File: src/rtl/apb_master_nslv.sv
// rtl/apb_master_nslv.sv - parametrised APB master bridge with one-hot slave decode
// Accepts single commands, runs SETUP/ENABLE on the decoded slave and returns one response each.
module apb_master_nslv #(
   parameter int ADDR_WIDTH     = 4,
   parameter int DATA_WIDTH     = 8,
   parameter int SLV_ADDR_WIDTH = 2,
   parameter int NUM_SLAVES     = 2,
   parameter int TIMEOUT_CYCLES = 16
) (
   input  logic                             pclk,
   input  logic                             preset,
   input  logic                             cmd_valid,
   output logic                             cmd_ready,
   input  logic                             cmd_write,
   input  logic [ADDR_WIDTH-1:0]            cmd_addr,
   input  logic [DATA_WIDTH-1:0]            cmd_wdata,
   output logic                             rsp_valid,
   output logic [DATA_WIDTH-1:0]            rsp_rdata,
   output logic [2:0]                       rsp_err,
   output logic [ADDR_WIDTH-1:0]            paddr,
   output logic [DATA_WIDTH-1:0]            pwdata,
   output logic                             pwrite,
   output logic                             penable,
   output logic [NUM_SLAVES-1:0]            psel,
   input  logic [NUM_SLAVES*DATA_WIDTH-1:0] prdata,
   input  logic [NUM_SLAVES-1:0]            pready,
   input  logic [NUM_SLAVES-1:0]            pslverr
);

   localparam int IW = ADDR_WIDTH - SLV_ADDR_WIDTH;
   // A zero timeout still needs a one-bit counter to keep the logic legal.
   localparam int CW = (TIMEOUT_CYCLES > 0) ? $clog2(TIMEOUT_CYCLES + 1) : 1;

   localparam logic [1:0] ST_IDLE   = 2'd0;
   localparam logic [1:0] ST_SETUP  = 2'd1;
   localparam logic [1:0] ST_ENABLE = 2'd2;

   logic [1:0]            state;
   logic [IW-1:0]         idx_q;
   logic [CW-1:0]         cnt;
   logic [ADDR_WIDTH-1:0] addr_q;
   logic [DATA_WIDTH-1:0] wdata_q;
   logic                  write_q;

   logic [IW-1:0]         cmd_idx;
   logic                  accept;
   logic                  addr_bad;
   logic                  tmo_hit;
   logic                  sel_ready;
   logic                  sel_err;
   logic [DATA_WIDTH-1:0] sel_rdata;

   assign cmd_idx  = cmd_addr[ADDR_WIDTH-1:SLV_ADDR_WIDTH];
   assign accept   = cmd_valid && cmd_ready;
   assign addr_bad = 32'(cmd_idx) >= NUM_SLAVES;
   assign tmo_hit  = (TIMEOUT_CYCLES != 0) && ((32'(cnt) + 32'd1) == TIMEOUT_CYCLES);

   assign cmd_ready = (state == ST_IDLE);
   assign penable   = (state == ST_ENABLE);
   assign paddr     = addr_q;
   assign pwdata    = wdata_q;
   assign pwrite    = write_q;

   // Only the selected slave's handshake is visible; everything else is ignored.
   always_comb begin
      sel_ready = 1'b0;
      sel_err   = 1'b0;
      sel_rdata = '0;
      psel      = '0;
      for (int i = 0; i < NUM_SLAVES; i++) begin
         if (idx_q == IW'(i)) begin
            sel_ready = pready[i];
            sel_err   = pslverr[i];
            sel_rdata = prdata[i*DATA_WIDTH +: DATA_WIDTH];
            psel[i]   = (state != ST_IDLE);
         end
      end
   end

   always_ff @(posedge pclk) begin
      if (preset) begin
         state     <= ST_IDLE;
         idx_q     <= '0;
         cnt       <= '0;
         addr_q    <= '0;
         wdata_q   <= '0;
         write_q   <= 1'b0;
         rsp_valid <= 1'b0;
         rsp_rdata <= '0;
         rsp_err   <= 3'b000;
      end else begin
         rsp_valid <= 1'b0;
         case (state)
            ST_IDLE: begin
               if (accept) begin
                  addr_q  <= cmd_addr;
                  wdata_q <= cmd_wdata;
                  write_q <= cmd_write;
                  idx_q   <= cmd_idx;
                  cnt     <= '0;
                  if (addr_bad) begin
                     rsp_valid <= 1'b1;
                     rsp_err   <= 3'b001;
                     rsp_rdata <= '0;
                  end else begin
                     state <= ST_SETUP;
                  end
               end
            end
            ST_SETUP: state <= ST_ENABLE;
            ST_ENABLE: begin
               // Completion takes priority over a timeout landing in the same cycle.
               if (sel_ready) begin
                  state     <= ST_IDLE;
                  rsp_valid <= 1'b1;
                  rsp_err   <= {sel_err, 2'b00};
                  rsp_rdata <= (!write_q && !sel_err) ? sel_rdata : '0;
               end else if (tmo_hit) begin
                  state     <= ST_IDLE;
                  rsp_valid <= 1'b1;
                  rsp_err   <= 3'b010;
                  rsp_rdata <= '0;
               end else begin
                  cnt <= cnt + CW'(1);
               end
            end
            default: state <= ST_IDLE;
         endcase
      end
   end

endmodule
File: config.mk
export PLATFORM = ihp-sg13g2
export DESIGN_NAME = apb_master_nslv
export DESIGN_NICKNAME = d
export VERILOG_FILES = /design/src/rtl/apb_master_nslv.sv
export SDC_FILE = /design/constraint.sdc
export NUM_CORES = 1
export LEC_CHECK = 0
export BUFFER_PORTS_ARGS = -buffer_cell sg13g2_buf_2
export CAP_MARGIN = 15
export CORE_MARGIN = 20
export CORE_UTILIZATION = 52
export CTS_BUF_LIST = sg13g2_buf_8
export CTS_CLUSTER_SIZE = 4
export DETAILED_ROUTE_END_ITERATION = 12
export PLACE_DENSITY = 0.88
export SLEW_MARGIN = 30
export SYNTH_ARGS = -nofsm -noshare
export SYNTH_HDL_FRONTEND = slang
export SYNTH_SLANG_ARGS = --single-unit
export TNS_END_PERCENT = 100
File: constraint.sdc
create_clock -name pclk -period 1.1 [get_ports pclk]
set_input_delay 0.22 -clock pclk [delete_from_list [all_inputs] [get_ports pclk]]
set_output_delay 0.22 -clock pclk [all_outputs]
set_load 0.1 [all_outputs]
File: ihp-sg13g2_excerpts/config.mk
# Some lines of ihp-sg13g2/config.mk
# A value set with ?= is a default, which the design's own settings replace.
export DONT_USE_CELLS += \
sg13g2_lgcp_1 \
sg13g2_sighold \
sg13g2_slgcp_1 \
sg13g2_dfrbp_2
export IO_PLACER_V ?= Metal2
export IO_PLACER_H ?= Metal3
export MIN_ROUTING_LAYER    ?= Metal2
export MAX_ROUTING_LAYER    ?= Metal5
File: ihp-sg13g2_excerpts/tech.lef
# Some lines of ihp-sg13g2/lef/sg13g2_tech.lef
LAYER Metal2
  TYPE ROUTING ;
  DIRECTION VERTICAL ;
  PITCH 0.48 ;
  WIDTH 0.20 ;
END Metal2
LAYER Metal3
  TYPE ROUTING ;
  DIRECTION HORIZONTAL ;
  PITCH 0.42 ;
  WIDTH 0.20 ;
END Metal3
LAYER Metal4
  TYPE ROUTING ;
  DIRECTION VERTICAL ;
  PITCH 0.48 ;
  WIDTH 0.20 ;
END Metal4
LAYER Metal5
  TYPE ROUTING ;
  DIRECTION HORIZONTAL ;
  PITCH 0.42 ;
  WIDTH 0.20 ;
END Metal5
# Some lines of ihp-sg13g2/lef/sg13g2_stdcell.lef
SITE CoreSite
  CLASS CORE ;
  SIZE 0.48 BY 3.78 ;
END CoreSite
File: ihp-sg13g2_excerpts/setRC.tcl
# Some lines of ihp-sg13g2/setRC.tcl
# Resistance in kohm and capacitance in pF, per um of wire. Final timing uses extracted values instead.
set_layer_rc -layer Metal2 -resistance 2.53519E-03 -capacitance 1.69121E-04
set_layer_rc -layer Metal3 -resistance 1.54329E-03 -capacitance 1.82832E-04
set_layer_rc -layer Metal4 -resistance 6.31424E-04 -capacitance 1.66454E-04
set_layer_rc -layer Metal5 -resistance 6.84051E-04 -capacitance 8.57431E-05
set_wire_rc -signal -resistance 2.07259E-03 -capacitance 1.73072E-04
set_wire_rc -clock -resistance 2.48603E-03 -capacitance 1.44812E-04
File: ihp-sg13g2_excerpts/cells.lib
/* Parts of the Liberty data used for synthesis and timing (excerpt, values as in the source).
   Cells: for some kinds of gate, the type with the most total area after synthesis (run 1). Some
   cells of the worst setup path after layout (run 1) are included. Delay tables are given for some
   arcs of that path. Of an arc's conditions, only those that set its delay on the path are kept.
   Other cells, attributes and tables are omitted. */
/* ihp-sg13g2/lib/sg13g2_stdcell_typ_1p20V_25C.lib */
library (sg13g2_stdcell_typ_1p20V_25C) {
  delay_model : table_lookup;
  capacitive_load_unit (1,pf);
  leakage_power_unit : "1pW";
  time_unit : "1ns";
  voltage_unit : "1V";
  input_threshold_pct_fall : 50;
  input_threshold_pct_rise : 50;
  nom_temperature : 25;
  nom_voltage : 1.2;
  output_threshold_pct_fall : 50;
  output_threshold_pct_rise : 50;
  slew_lower_threshold_pct_fall : 20;
  slew_lower_threshold_pct_rise : 20;
  slew_upper_threshold_pct_fall : 80;
  slew_upper_threshold_pct_rise : 80;
  operating_conditions (sg13g2_stdcell_typ_1p20V_25C) {
    process : 1;
    temperature : 25;
    voltage : 1.2;
  }
  lu_table_template (TIMING_DELAY_7x7ds1) {
    variable_1 : input_net_transition;
    variable_2 : total_output_net_capacitance;
  }
  cell (sg13g2_a21o_1) {
    area : 12.7008;
    pin (X) {
      direction : "output";
      function : "((A1*A2)+B1)";
      timing () {
        related_pin : "B1";
        timing_sense : positive_unate;
        timing_type : combinational;
        when : "(A1 * !A2)";
        cell_fall (TIMING_DELAY_7x7ds1) {
          index_1 ("0.0186, 0.0966, 0.174, 0.3294, 0.6408, 1.263, 2.5074");
          index_2 ("0.001, 0.0234, 0.039, 0.0648, 0.108, 0.18, 0.3");
          values ( \
            "0.0901402, 0.154753, 0.190701, 0.248833, 0.345181, 0.505336, 0.771759", \
            "0.12255, 0.187535, 0.223801, 0.282021, 0.378277, 0.538487, 0.805015", \
            "0.146158, 0.212662, 0.249121, 0.307515, 0.404032, 0.564307, 0.83072", \
            "0.180788, 0.24963, 0.286374, 0.344934, 0.441959, 0.602351, 0.869126", \
            "0.228856, 0.303456, 0.340949, 0.39918, 0.496167, 0.656833, 0.923722", \
            "0.291131, 0.376099, 0.414691, 0.472539, 0.569275, 0.729958, 0.997325", \
            "0.370661, 0.475097, 0.517637, 0.578478, 0.676273, 0.835808, 1.10286" \
          );
        }
      }
    }
    pin (A1) {
      direction : "input";
      capacitance : 0.00271758;
    }
    pin (A2) {
      direction : "input";
      capacitance : 0.00280734;
    }
    pin (B1) {
      direction : "input";
      capacitance : 0.00263163;
    }
  }
  cell (sg13g2_buf_1) {
    area : 7.2576;
    pin (X) {
      direction : "output";
      function : "A";
      timing () {
        related_pin : "A";
        timing_sense : positive_unate;
        timing_type : combinational;
        cell_rise (TIMING_DELAY_7x7ds1) {
          index_1 ("0.0186, 0.0966, 0.174, 0.3294, 0.6408, 1.263, 2.5074");
          index_2 ("0.001, 0.0234, 0.039, 0.0648, 0.108, 0.18, 0.3");
          values ( \
            "0.0497009, 0.115315, 0.158891, 0.230819, 0.350969, 0.551218, 0.884669", \
            "0.0829743, 0.149228, 0.192875, 0.26469, 0.385024, 0.585176, 0.91895", \
            "0.103788, 0.170779, 0.214343, 0.286279, 0.406452, 0.606907, 0.940268", \
            "0.132908, 0.202704, 0.246186, 0.317797, 0.437829, 0.63809, 0.971759", \
            "0.172056, 0.249008, 0.292117, 0.363637, 0.483223, 0.683356, 1.01661", \
            "0.224761, 0.315172, 0.358203, 0.429152, 0.5489, 0.747993, 1.08054", \
            "0.295565, 0.406667, 0.45348, 0.525325, 0.64542, 0.845755, 1.1786" \
          );
        }
      }
    }
    pin (A) {
      direction : "input";
      capacitance : 0.00226339;
    }
  }
  cell (sg13g2_dfrbpq_1) {
    area : 48.9888;
    cell_leakage_power : 510.516;
    pin (Q) {
      direction : "output";
      function : "IQ";
    }
    pin (CLK) {
      direction : "input";
      capacitance : 0.00276968;
    }
    pin (D) {
      direction : "input";
      capacitance : 0.00141962;
    }
    pin (RESET_B) {
      direction : "input";
      capacitance : 0.00508666;
    }
    ff (IQ,IQN) {
      clear : "RESET_B'";
      clocked_on : "CLK";
      next_state : "D";
    }
  }
  cell (sg13g2_mux2_1) {
    area : 18.144;
    cell_leakage_power : 246.339;
    pin (X) {
      direction : "output";
      function : "(!S*A0)+(S*A1)";
    }
    pin (A0) {
      direction : "input";
      capacitance : 0.00278055;
    }
    pin (A1) {
      direction : "input";
      capacitance : 0.00288461;
    }
    pin (S) {
      direction : "input";
      capacitance : 0.00505031;
    }
  }
  cell (sg13g2_nand2_1) {
    area : 7.2576;
    cell_leakage_power : 81.2456;
    pin (Y) {
      direction : "output";
      function : "!(A*B)";
    }
    pin (A) {
      direction : "input";
      capacitance : 0.00288593;
    }
    pin (B) {
      direction : "input";
      capacitance : 0.00297812;
    }
  }
}
# Word-level counts from Yosys, hierarchy flattened
# Cells that the tools add are included.
[word_totals] elab_cells=67 out_inout_bits=29 ff_bits=34 input_bits=36
[classes] n_mux=33 reduce_logical=12 n_eq_ne=10 add_sub_neg=2 order_cmp=1
[op_table] cell="8-bit 2-to-1 mux" count=7
[op_table] cell="8-bit one-hot mux with 2 select lines" count=1
[op_table] cell="5-bit 2-to-1 mux" count=3
[op_table] cell="3-bit 2-to-1 mux" count=4
[op_table] cell="1-bit 2-to-1 mux" count=10
[op_table] cell="5-bit one-hot mux with 2 select lines" count=1
[op_table] cell="2-bit 2-to-1 mux" count=4
[op_table] cell="4-bit AND reduction" count=2
[op_table] cell="5-bit by 1-bit adder with 6-bit output, second input constant" count=1
[op_table] cell="6-bit by 5-bit equality test with 1-bit output, second input constant" count=1
[op_table] cell="2-bit != test, second input constant" count=3
[op_table] cell="2-bit one-hot mux with 3 select lines" count=1
[op_table] cell="3-bit one-hot mux with 2 select lines" count=1
[op_table] cell="5-bit by 1-bit adder with 5-bit output, second input constant" count=1
[op_table] cell="2-bit by 1-bit equality test with 1-bit output, second input constant" count=2
[op_table] cell="2-bit logical NOT" count=2
[op_table] cell="2-bit by 1-bit != test with 1-bit output, second input constant" count=2
[op_table] cell="2-bit nonzero test" count=2
[op_table] cell="3-bit by 1-bit != test with 1-bit output, second input constant" count=1
[op_table] cell="3-bit AND reduction" count=1
[op_table] cell="2-bit equality test, second input constant" count=1
[op_table] cell="2-bit greater-or-equal comparator, second input constant" count=1
[op_table] cell="1-bit logical AND" count=2
[op_table] cell="1-bit logical NOT" count=2
[op_table] cell="other kinds (2)" count=2

# Depth between registers and ports, before layout
# Gate-level depths: netlist (run 1).
[logic_depth] word_depth=8 depth_mapped=7 mapped_depth_nobuf=5

# Worst setup path before layout (run 1)
# OpenSTA, ideal clock, no wires.
[synth_path] kind="register to output" start="register idx_q[0]" end="output psel[0]" arrival_ns=1.639 n_path_buf=1 path_slack_ns=-0.759 stages_incl_launch_ff=3 required_ns=0.880 path_cell_list="dfrbpq_1 > buf_1 > nor3_1"
[synth_between] elab_chain_len=2
[synth_lines] item="start: declaration" line_no="39" rtl="logic [IW-1:0] idx_q;"
[synth_lines] item="start signal: assignment" line_no="99" rtl="idx_q <= cmd_idx;"
[synth_lines] item="2-bit logical NOT" line_no="71" rtl="if (idx_q == IW'(i)) begin"
[synth_lines] item="1-bit 2-to-1 mux" line_no="71"
[synth_lines] item="end: declaration" line_no="24" rtl="output logic [NUM_SLAVES-1:0] psel,"
# Every way passes these cells.

# Final worst setup path (run 1)
[layout_path] start="register cnt[2]" end="register rsp_rdata[1]"
[layout_between] elab_chain_len=4
[layout_lines] item="start: declaration" line_no="40" rtl="logic [CW-1:0] cnt;"
[layout_lines] item="start signal: assignment" line_no="124" rtl="cnt <= cnt + CW'(1);"
[layout_lines] item="5-bit by 1-bit adder with 6-bit output" line_no="56" rtl="assign tmo_hit = (TIMEOUT_CYCLES != 0) && ((32'(cnt) + 32'd1) == TIMEOUT_CYCLES);"
[layout_lines] item="6-bit by 5-bit equality test with 1-bit output" line_no="56"
[layout_lines] item="3-bit by 1-bit != test with 1-bit output (no line)"
[layout_lines] item="4-bit AND reduction (no line)"
[layout_lines] item="end signal: assignment" line_no="117" rtl="rsp_rdata <= (!write_q && !sel_err) ? sel_rdata : '0;"
[layout_lines] item="end: declaration" line_no="18" rtl="output logic [DATA_WIDTH-1:0] rsp_rdata,"
# Every way passes these cells.
# A chain may end at the register's enable or synchronous reset.

# Cells and area after synthesis (run 1), for the excerpt's cell types
[synth_cells_by_type] cell_type="dfrbpq_1" count=32 total_area_um2=1567.6
[synth_cells_by_type] cell_type="nand2_1" count=28 total_area_um2=203.2
[synth_cells_by_type] cell_type="mux2_1" count=11 total_area_um2=199.6
[synth_cells_by_type] cell_type="a21o_1" count=10 total_area_um2=127.0
[synth_cells_by_type] cell_type="buf_1" count=6 total_area_um2=43.5
[synth_cells_by_type] cell_type="types not in the excerpt (23)" count=87 total_area_um2=809.1
[synth_cells_by_type] cell_type="total" count=174 total_area_um2=2950.1

# Worst setup path after layout (run 1), arc by arc
# Extracted parasitics: loads include the wires, and delays are computed at the effective capacitance, not at the whole load.
[layout_launch] kind="register to register" launch_clock_arrival_ns=0.1660
[layout_arcs] cell_type="dfrbpq_1" pins="CLK -> Q" edges="rise -> rise" wire_delay_in_ns=0.0000 input_transition_ns=0.0257 fanout=5 output_load_pF=0.0219 cell_delay_ns=0.2205 out_arrival_ns=0.3864
[layout_arcs] cell_type="nand4_1" pins="C -> Y" edges="rise -> fall" wire_delay_in_ns=0.0004 input_transition_ns=0.0960 fanout=2 output_load_pF=0.0141 cell_delay_ns=0.2111 out_arrival_ns=0.5979
[layout_arcs] cell_type="nor3_2" pins="A -> Y" edges="fall -> rise" wire_delay_in_ns=0.0002 input_transition_ns=0.1862 fanout=4 output_load_pF=0.0219 cell_delay_ns=0.2094 out_arrival_ns=0.8075
[layout_arcs] cell_type="buf_1" pins="A -> X" edges="rise -> rise" wire_delay_in_ns=0.0002 input_transition_ns=0.1731 fanout=2 output_load_pF=0.0147 cell_delay_ns=0.1445 out_arrival_ns=0.9522
[layout_arcs] cell_type="nor4_2" pins="B -> Y" edges="rise -> fall" wire_delay_in_ns=0.0003 input_transition_ns=0.0708 fanout=1 output_load_pF=0.0075 cell_delay_ns=0.0590 out_arrival_ns=1.0114
[layout_arcs] cell_type="a21o_1" pins="B1 -> X" edges="fall -> fall" wire_delay_in_ns=0.0001 input_transition_ns=0.0437 fanout=1 output_load_pF=0.0040 cell_delay_ns=0.1094 out_arrival_ns=1.1209
[layout_path_end] arrival_ns=1.1210 required_ns=1.1515 path_slack_ns=0.0305

==> results of run 1 <==
[per-stage QoR]
step | utilization [%] | power (W) | setup WS, ns
after floorplan | - | 0.00193 | -0.108
after global placement | 73.7 | 0.00205 | 0.0446
after detailed placement | 73.7 | 0.00205 | -0.0151
after CTS | 78.7 | 0.00302 | 0.00636
after global routing | 79.6 | 0.00309 | -0.0113
final | 79.6 | 0.00300 | 0.0305
[placed cells by master, fill, tap and decap left out, types with 10 or more instances in the layout]
cell,netlist,final
buf_2,4,66
tiehi,1,32
dfrbpq_1,32,30
nand2_1,28,28
inv_1,13,18
a21oi_1,18,18
buf_1,6,16
buf_8,0,13
mux2_1,11,11
a21o_1,10,10
[Yosys cell counts]
| master | instances | area, µm² |
|---|---|---|
| buf_1 | 6 | 43.5 |
| or2_1 | 1 | 9.07 |
| nand2b_2 | 1 | 14.5 |
| and3_2 | 1 | 12.7 |
| dfrbpq_1 | 32 | 1570 |
| a22oi_1 | 4 | 43.4 |
| buf_2 | 4 | 36.3 |
| mux2_2 | 1 | 20.0 |
| a21oi_1 | 18 | 163 |
| a221oi_1 | 1 | 14.5 |
| and3_1 | 3 | 38.1 |
| mux2_1 | 11 | 200 |
| nor2_1 | 6 | 43.5 |
| nand3_1 | 2 | 18.1 |
| nor4_1 | 8 | 87.1 |
| inv_2 | 1 | 7.26 |
| and4_1 | 2 | 29.0 |
| nand4_1 | 1 | 10.9 |
| nor3_2 | 1 | 16.3 |
| nor3_1 | 9 | 81.6 |
| nor2b_1 | 3 | 27.2 |
| and2_1 | 1 | 9.07 |
| nand2_1 | 28 | 203 |
| inv_1 | 13 | 70.8 |
| a21o_1 | 10 | 127 |
| o21ai_1 | 4 | 36.3 |
| nand3b_1 | 1 | 12.7 |
| tiehi | 1 | 7.26 |
[worst max-delay path, stage by stage (launching register included)]
cell      delay (ns)
dfrbpq_1        0.22
nand4_1         0.21
nor3_2          0.21
buf_1           0.14
nor4_2          0.06
a21o_1          0.11
[state kept, by name, summed over array words and instances (netlist names)]
register   cells
paddr          2
cnt            5
rsp_err        3
pwrite         1
rsp_valid      1
rsp_rdata      8
pwdata         8
idx_q          2
state          2
[how the worst max path moves through the flow]
stage | start | end | depth (start not counted)
2_1_floorplan | idx_q[0] | cnt[2] | 4
3_3_place_gp | pready[1] | cnt[2] | 5
3_5_place_dp | pslverr[0] | rsp_rdata[5] | 5
4_1_cts | state[1] | psel[1] | 3
5_1_grt | idx_q[0] | rsp_rdata[5] | 5
6_report | cnt[2] | rsp_rdata[1] | 5
[where the power goes]
| part | switching, W | total, W | internal, W |
|---|---|---|---|
| registers | 0.0000166 | 0.00165 | 0.00163 |
| logic | 0.000277 | 0.000406 | 0.000129 |
| clock network | 0.000336 | 0.000951 | 0.000615 |
[per-layer routing]
metal | track usage, % | up-vias | part of all wire (%) | wire length [µm]
Metal1 | - | 836 | - | -
Metal2 | 17.9 | 674 | 52 | 3500
Metal3 | 11.0 | 40 | 44 | 2910
Metal4 | 0 | 0 | 4.0 | 266
Metal5 | 0 | - | 0 | 0
[area by class of cell]
| type | count | area, µm² | area share [%] |
|---|---|---|---|
| Multi-Input combinational cell | 117 | 1320 | 30.7 |
| Timing Repair Buffer | 87 | 824 | 19.2 |
| Clock buffer | 9 | 212 | 4.96 |
| Sequential cell | 32 | 1570 | 36.7 |
| Tie cell | 32 | 232 | 5.42 |
| Clock inverter | 6 | 32.7 | 0.763 |
| Inverter | 14 | 94.3 | 2.20 |
[logic make-up (layout without fill, tap and decap cells)]
group | count (synthesis) | in the layout | synth area share, %
other cells | 1 | 32 | 0.246
mux | 12 | 12 | 7.44
flops | 32 | 32 | 53.1
compound gates | 37 | 37 | 13.0
simple gates | 68 | 68 | 20.8
buf+inv | 24 | 116 | 5.35
[what timing repair did]
item / CTS / global route
gates resized for setup: 5 / 4
hold endpoints to repair: 0 / 0
pin swaps: 0 / 5
endpoints found under the setup margin: 7 / 13
setup buffers: 0 / 3
==> metrics.txt, run 1 <==
cts hold-fix bufs=0; clock tree from TritonCTS=done; global route overflow=0; TNS Setup=0 ns; H-tree depth=3; leakage power summed over all cells=between 100 and 150 nW; final routed wire length divided by cell count=around 22 µm; Inserted Clock Buffers=9; IO Pins=65; via count of the first global-routing pass=around 1600; critical path peak fanout=5; site row count=19; global-route wire length before repair=10300 µm; number of max-slew violations in the final report=0; vertical die dimension=roughly 120 µm; Placed Instance Area=about 4000 µm²; maximum number of pins on one net before global-route repair=9; total number of nets in the final design=between 300 and 400; proportion of layout cells with a drive suffix above 1=33.7%; Clock Latency Late Sink=~0.17 ns; worst hold slack=a little under 0.2 ns; mean cell area of the mapped netlist=17.0 µm²; post-layout minimum cycle time=around 1.1 ns; critical register-to-register path endpoint=rsp_rdata[1]; slew at the pin closest to its max-slew limit=between 0.2 and 0.25 ns; area of all placed cells without fillers=between 4000 and 5000 µm²; post-detailed-route count of antenna-violating nets=0; worst hold path type=primary input to flip-flop; non-filler cells in the finished layout=about 300; Worst Hold Path EP=state[0]; antenna violations before repair=0; worst reg2reg path startpoint=cnt[2]; worst hold path startpoint=cmd_addr[3]; pwr dens=701 nW/µm²; number of antenna cells inserted=0; nature of the critical path startpoint=flip-flop; via total after detailed routing=roughly 1600; unique cell type count in the Yosys netlist=28; slack of the worst reg-to-reg path=between 0.03 and 0.04 ns; Area Growth Syn to Fin=45.1%; number of placed instances, taps included=~280; warnings from Yosys=1; number of tap cells added at floorplan=0; DR pass1 iterations=4; overall fraction of global-route tracks in use=under 10%; number of vias per cell=5.22; overall die width=115 µm; cell at the root of the clock tree=buf_8; input/output buffers=between 60 and 70; starting density of the core=around 55%; overall routed net length=around 6700 µm; global placement routability congestion=approximately 0.58; Hold Vio Cnt, Final=0; Post-Syn Instances=around 170; 1st-iter DRT viols=40; maximum clock frequency=between 900 and 1000 MHz; run status=finished, final reports clean; number of filler cells placed in the layout=210; total DRC errors in the routed layout=0; arrival time reported for the critical path endpoint=about 1.1 ns; Max IR drop VDD=roughly 0.016 V; placed wire-length estimate=5330 µm; category of the worst setup path capture point=flip-flop; worst path required time=about 1.2 ns; max-fanout violation count=0; Setup-failing EPs final=0; Worst-path clk slew=0.03 ns; deepest clock path buffer count=2; FF+latch count, synth=32; Worst Clk Skew=0.00159 ns; final critical-path share of the clock period=between 90% and 100%; combined area of all synthesized cells=a little under 3000 µm²; worst-case reg-to-reg path depth=5; worst setup path category=flip-flop to flip-flop; clock tree sinks=32; floorplan die area=13300 µm²; Core ar.=~5400 µm²; Worst Hold Path Cells=2; worst relative slew slack=roughly nine tenths; number of violations of the max-capacitance limit=0; share of the yosys chip area belonging to registers=roughly 53%
Note: power is estimated with default switching activity, not from simulation.
==> run 2: changes to the inputs <==
--- a/config.mk
+++ b/config.mk
@@ -13,6 +13,7 @@
 export CTS_CLUSTER_SIZE = 4
 export DETAILED_ROUTE_END_ITERATION = 12
 export PLACE_DENSITY = 0.88
+export SETUP_SLACK_MARGIN = 0.3
 export SLEW_MARGIN = 30
 export SYNTH_ARGS = -nofsm -noshare
 export SYNTH_HDL_FRONTEND = slang
==> metrics.txt, run 2 <==
run status=did not finish; Stopped at=global routing; Err=[ERROR DPL-0038] Utilization greater than 100%, impossible to legalize; top cells by area in the synthesized netlist=dfrbpq_1 53%, nand2_1 6.9%, mux2_1 6.8%; library cell occupying the most area in the post-synthesis netlist=dfrbpq_1; maximum number of pins on one net before global-route repair=9; global placement routability congestion=0.533 (-8.4%); Worst-path end type=register data pin; Inserted Clock Buffers=9 (unchanged); starting density of the core=54.9% (unchanged); IO Pins=65 (unchanged); clock tree sinks=32 (unchanged); vertical die dimension=115 µm (unchanged); endpoint pin with the least setup slack after global-route repair=cnt[2]$_SDFFE_PP0P_/D; share of the yosys chip area belonging to registers=53.1% (unchanged); commonest cells in the synthesized netlist=32 x dfrbpq_1, 28 x nand2_1, 18 x a21oi_1; proportion of netlist area held by the largest area contributor=53.1% (unchanged); unique cell type count in the Yosys netlist=28 (unchanged); H-tree depth=3 (unchanged); input/output buffers=64 (unchanged); combined area of all synthesized cells=2950 µm² (unchanged); placed wire-length estimate=5600 µm (+5.1%); warnings from Yosys=1 (unchanged); cell at the root of the clock tree=buf_8; overall die width=115 µm (unchanged); prevailing post-synth register cell=dfrbpq_1; site row count=19 (unchanged); deepest clock path buffer count=2 (unchanged); FF+latch count, synth=32 (unchanged); mean cell area of the mapped netlist=17.0 µm² (unchanged); library cell with the highest instance count after synthesis=dfrbpq_1; number of placed instances, taps included=279 (unchanged); Post-Syn Instances=174 (unchanged)
run 2: stage by stage:
step / setup slack [ns] / cell area (µm²) / hold WS, ns / setup TNS, ns
after floorplan: -0.108 / 3440 / 0.244 / -0.530
after global placement: 0.0364 / 4130 / 0.258 / 0
after detailed placement: 0.0107 / 4130 / 0.269 / 0
after CTS: 0.0608 / 5020 / 0.196 / 0
run 2: cells by family after synthesis:
| family | Yosys count | synth area share (%) |
|---|---|---|
| muxes | 12 | 7.44 |
| buffers and inverters | 24 | 5.35 |
| other | 1 | 0.246 |
| DFF | 32 | 53.1 |
| and+or+nand+nor | 68 | 20.8 |
| AOI/OAI and AO/OA | 37 | 13.0 |
run 2: repair_timing:
action                                  4_1_cts
hold buffers                                  0
setup buffers                                31
pin swaps                                    38
endpoints found under the setup margin       49
resized for setup                            69
==> run 3: changes to the inputs <==
--- a/config.mk
+++ b/config.mk
@@ -7,13 +7,10 @@
 export LEC_CHECK = 0
 export BUFFER_PORTS_ARGS = -buffer_cell sg13g2_buf_2
 export CAP_MARGIN = 15
-export CORE_MARGIN = 20
-export CORE_UTILIZATION = 52
-export CTS_BUF_LIST = sg13g2_buf_8
-export CTS_CLUSTER_SIZE = 4
+export CORE_AREA = 20 20 111 114
 export DETAILED_ROUTE_END_ITERATION = 12
-export PLACE_DENSITY = 0.88
-export SETUP_SLACK_MARGIN = 0.3
+export DIE_AREA = 0 0 131 134
+export PLACE_DENSITY_LB_ADDON = 0.15
 export SLEW_MARGIN = 30
 export SYNTH_ARGS = -nofsm -noshare
 export SYNTH_HDL_FRONTEND = slang
==> metrics.txt, run 3 (synthesized netlist as in run 1, its figures left out) <==
run status=finished, final reports clean; Area Growth Syn to Fin=45.1%; critical path peak fanout=4; overall die width=131 µm (+14%); post-detailed-route count of antenna-violating nets=0; Metal2 layer usage reported by global route=12.9%; crit path max-delay cell type=dfrbpq_2; number of vias per cell=5.00; RSZ-0062 raised after global routing=yes; busiest metal layer after global routing=Metal2; number of max-slew violations in the final report=0; 1st-iter DRT viols=between 70 and 80; Metal4 wire length=about 70 µm; site row count=24 (+5); maximum clock frequency=939 MHz; leakage power summed over all cells=between 200 and 300 nW; critical register-to-register path endpoint=rsp_rdata[6]; vertical die dimension=134 µm (+16%); cell at the root of the clock tree=buf_4; worst relative slew slack=between 90% and 100%; worst hold path startpoint=cmd_addr[3]; worst hold slack=0.143 ns; H-tree depth=3 (unchanged); nature of the critical path startpoint=flip-flop; input/output buffers=64 (unchanged); max-fanout violation count=0; routing usage on Metal4=0%; Max IR drop VDD=a little over 0.007 V; DP Worst Slack=0.0419 ns (+0.0312 ns); floorplan die area=~18000 µm²; global placement routability congestion=0.551 (+3.4%); crit-path leading delay family=simple AND/OR/NAND/NOR gates; final cell utilization of the core=a little over half; most common library cell in the layout ignoring fill and taps=buf_2; number of antenna cells inserted=0; number of violations of the max-capacitance limit=0; Placed Instance Area=4000 µm² (-2.9%); Core ar.=8230 µm²; power consumption=~0.0027 W; Worst-path clk slew=around 0.04 ns; category of the worst setup path capture point=output pin; via total after detailed routing=between 1500 and 2000; antenna violations before repair=0; worst reg2reg path startpoint=state[1]; starting density of the core=35.8% (-19 points); total number of nets in the final design=approximately 340; global route overflow=0; IO Pins=65 (unchanged); slew at the pin closest to its max-slew limit=0.222 ns; proportion of layout cells with a drive suffix above 1=between 30% and 40%; Clock Latency Late Sink=0.22 ns; slack of the worst reg-to-reg path=around 0.07 ns; final critical-path share of the clock period=96.8%; arrival time reported for the critical path endpoint=about 0.85 ns; deepest clock path buffer count=2 (unchanged); fraction of Metal3 tracks used by global routing=9.53%; worst hold path type=primary input to flip-flop; Inserted Clock Buffers=9 (unchanged); slowest stage delay, CP=~0.19 ns; most used cells in the layout excluding fill and tap cells=70 x buf_2, 32 x tiehi, 28 x nand2_1, 28 x dfrbpq_1, 25 x buf_1; overall routed net length=between 6000 and 7000 µm; Hold Vio Cnt, Final=0; post-layout minimum cycle time=1.07 ns; wire length on Metal2=approximately 3400 µm; clock tree sinks=32 (unchanged); pwr dens=between 600 and 700 nW/µm²; via count of the first global-routing pass=1646; overall fraction of global-route tracks in use=under 10%; worst path required time=approximately 0.88 ns; worst setup path category=flip-flop to output pin; worst-case setup margin in the final layout=approximately 0.035 ns; Worst Clk Skew=about 0.0057 ns; DR pass1 iterations=4; critical path buffer and inverter count=2; total DRC errors in the routed layout=0; maximum number of pins on one net before global-route repair=9; Worst Hold Path EP=state[0]; Worst Hold Path Cells=2; placed wire-length estimate=5410 µm (-3.4%); worst-case reg-to-reg path depth=6; area of all placed cells without fillers=4280 µm²; clock tree from TritonCTS=done; number of tap cells added at floorplan=0; global-route wire length before repair=roughly 10000 µm; ordered list of cells on the worst path=or2_2 -> inv_8 -> nor3_2 -> buf_8; final routed wire length divided by cell count=21.8 µm; Metal3 wire length=about 3200 µm; Setup-failing EPs final=0
## run 3: how the worst max path moves through the flow
stage	to	cells after the start	start	slack (ns)
after floorplan	cnt[2]	4	idx_q[0]	-0.11
after global placement	cnt[1]	6	pready[1]	0.05
after detailed placement	cnt[1]	6	pready[0]	0.04
after CTS	penable	3	state[0]	0.0005
after global routing	psel[0]	4	state[1]	-0.01
final	psel[0]	4	state[1]	0.03
## run 3: through the flow
stage / setup TNS [ns] / std cells
final: 0 / 305
after detailed placement: 0 / 281
after floorplan: -0.481 / 205
after global placement: 0 / 281
after global routing: -0.0285 / 305
after CTS: 0 / 299
## run 3: where the power goes
part | switching [W] | total, W | internal [W]
Sequential | 0.0000154 | 0.00164 | 0.00162
Clock | 0.000284 | 0.000644 | 0.000360
Combinational | 0.000278 | 0.000418 | 0.000140
## run 3: worst reg2reg max path, stage delays in order, from the launching register on
cell,delay (ns)
dfrbpq_2,0.19
or2_2,0.18
buf_1,0.09
o21ai_1,0.15
buf_2,0.16
nor4_2,0.06
a21o_1,0.10
## run 3: layout make-up
type / instances / area, µm²
fill: 520 / 3950
sequential: 32 / 1570
multi-input combinational: 117 / 1310
timing repair buffer: 95 / 896
tie: 32 / 232
clock buffer: 15 / 174
inverter: 14 / 94.3
## run 3: metal layers
| layer | part of all wire, % | vias up |
|---|---|---|
| Metal5 | 0 | - |
| Metal3 | 48 | 18 |
| Metal2 | 51 | 647 |
| Metal1 | - | 859 |
| Metal4 | 1.1 | 0 |
## run 3: what timing repair did
| item | CTS | global route |
|---|---|---|
| pin swaps | 1 | 2 |
| endpoints found under the setup margin | 3 | 19 |
| hold buffers | 0 | 0 |
| gates resized for setup | 3 | 8 |
| setup buffers | 3 | 6 |
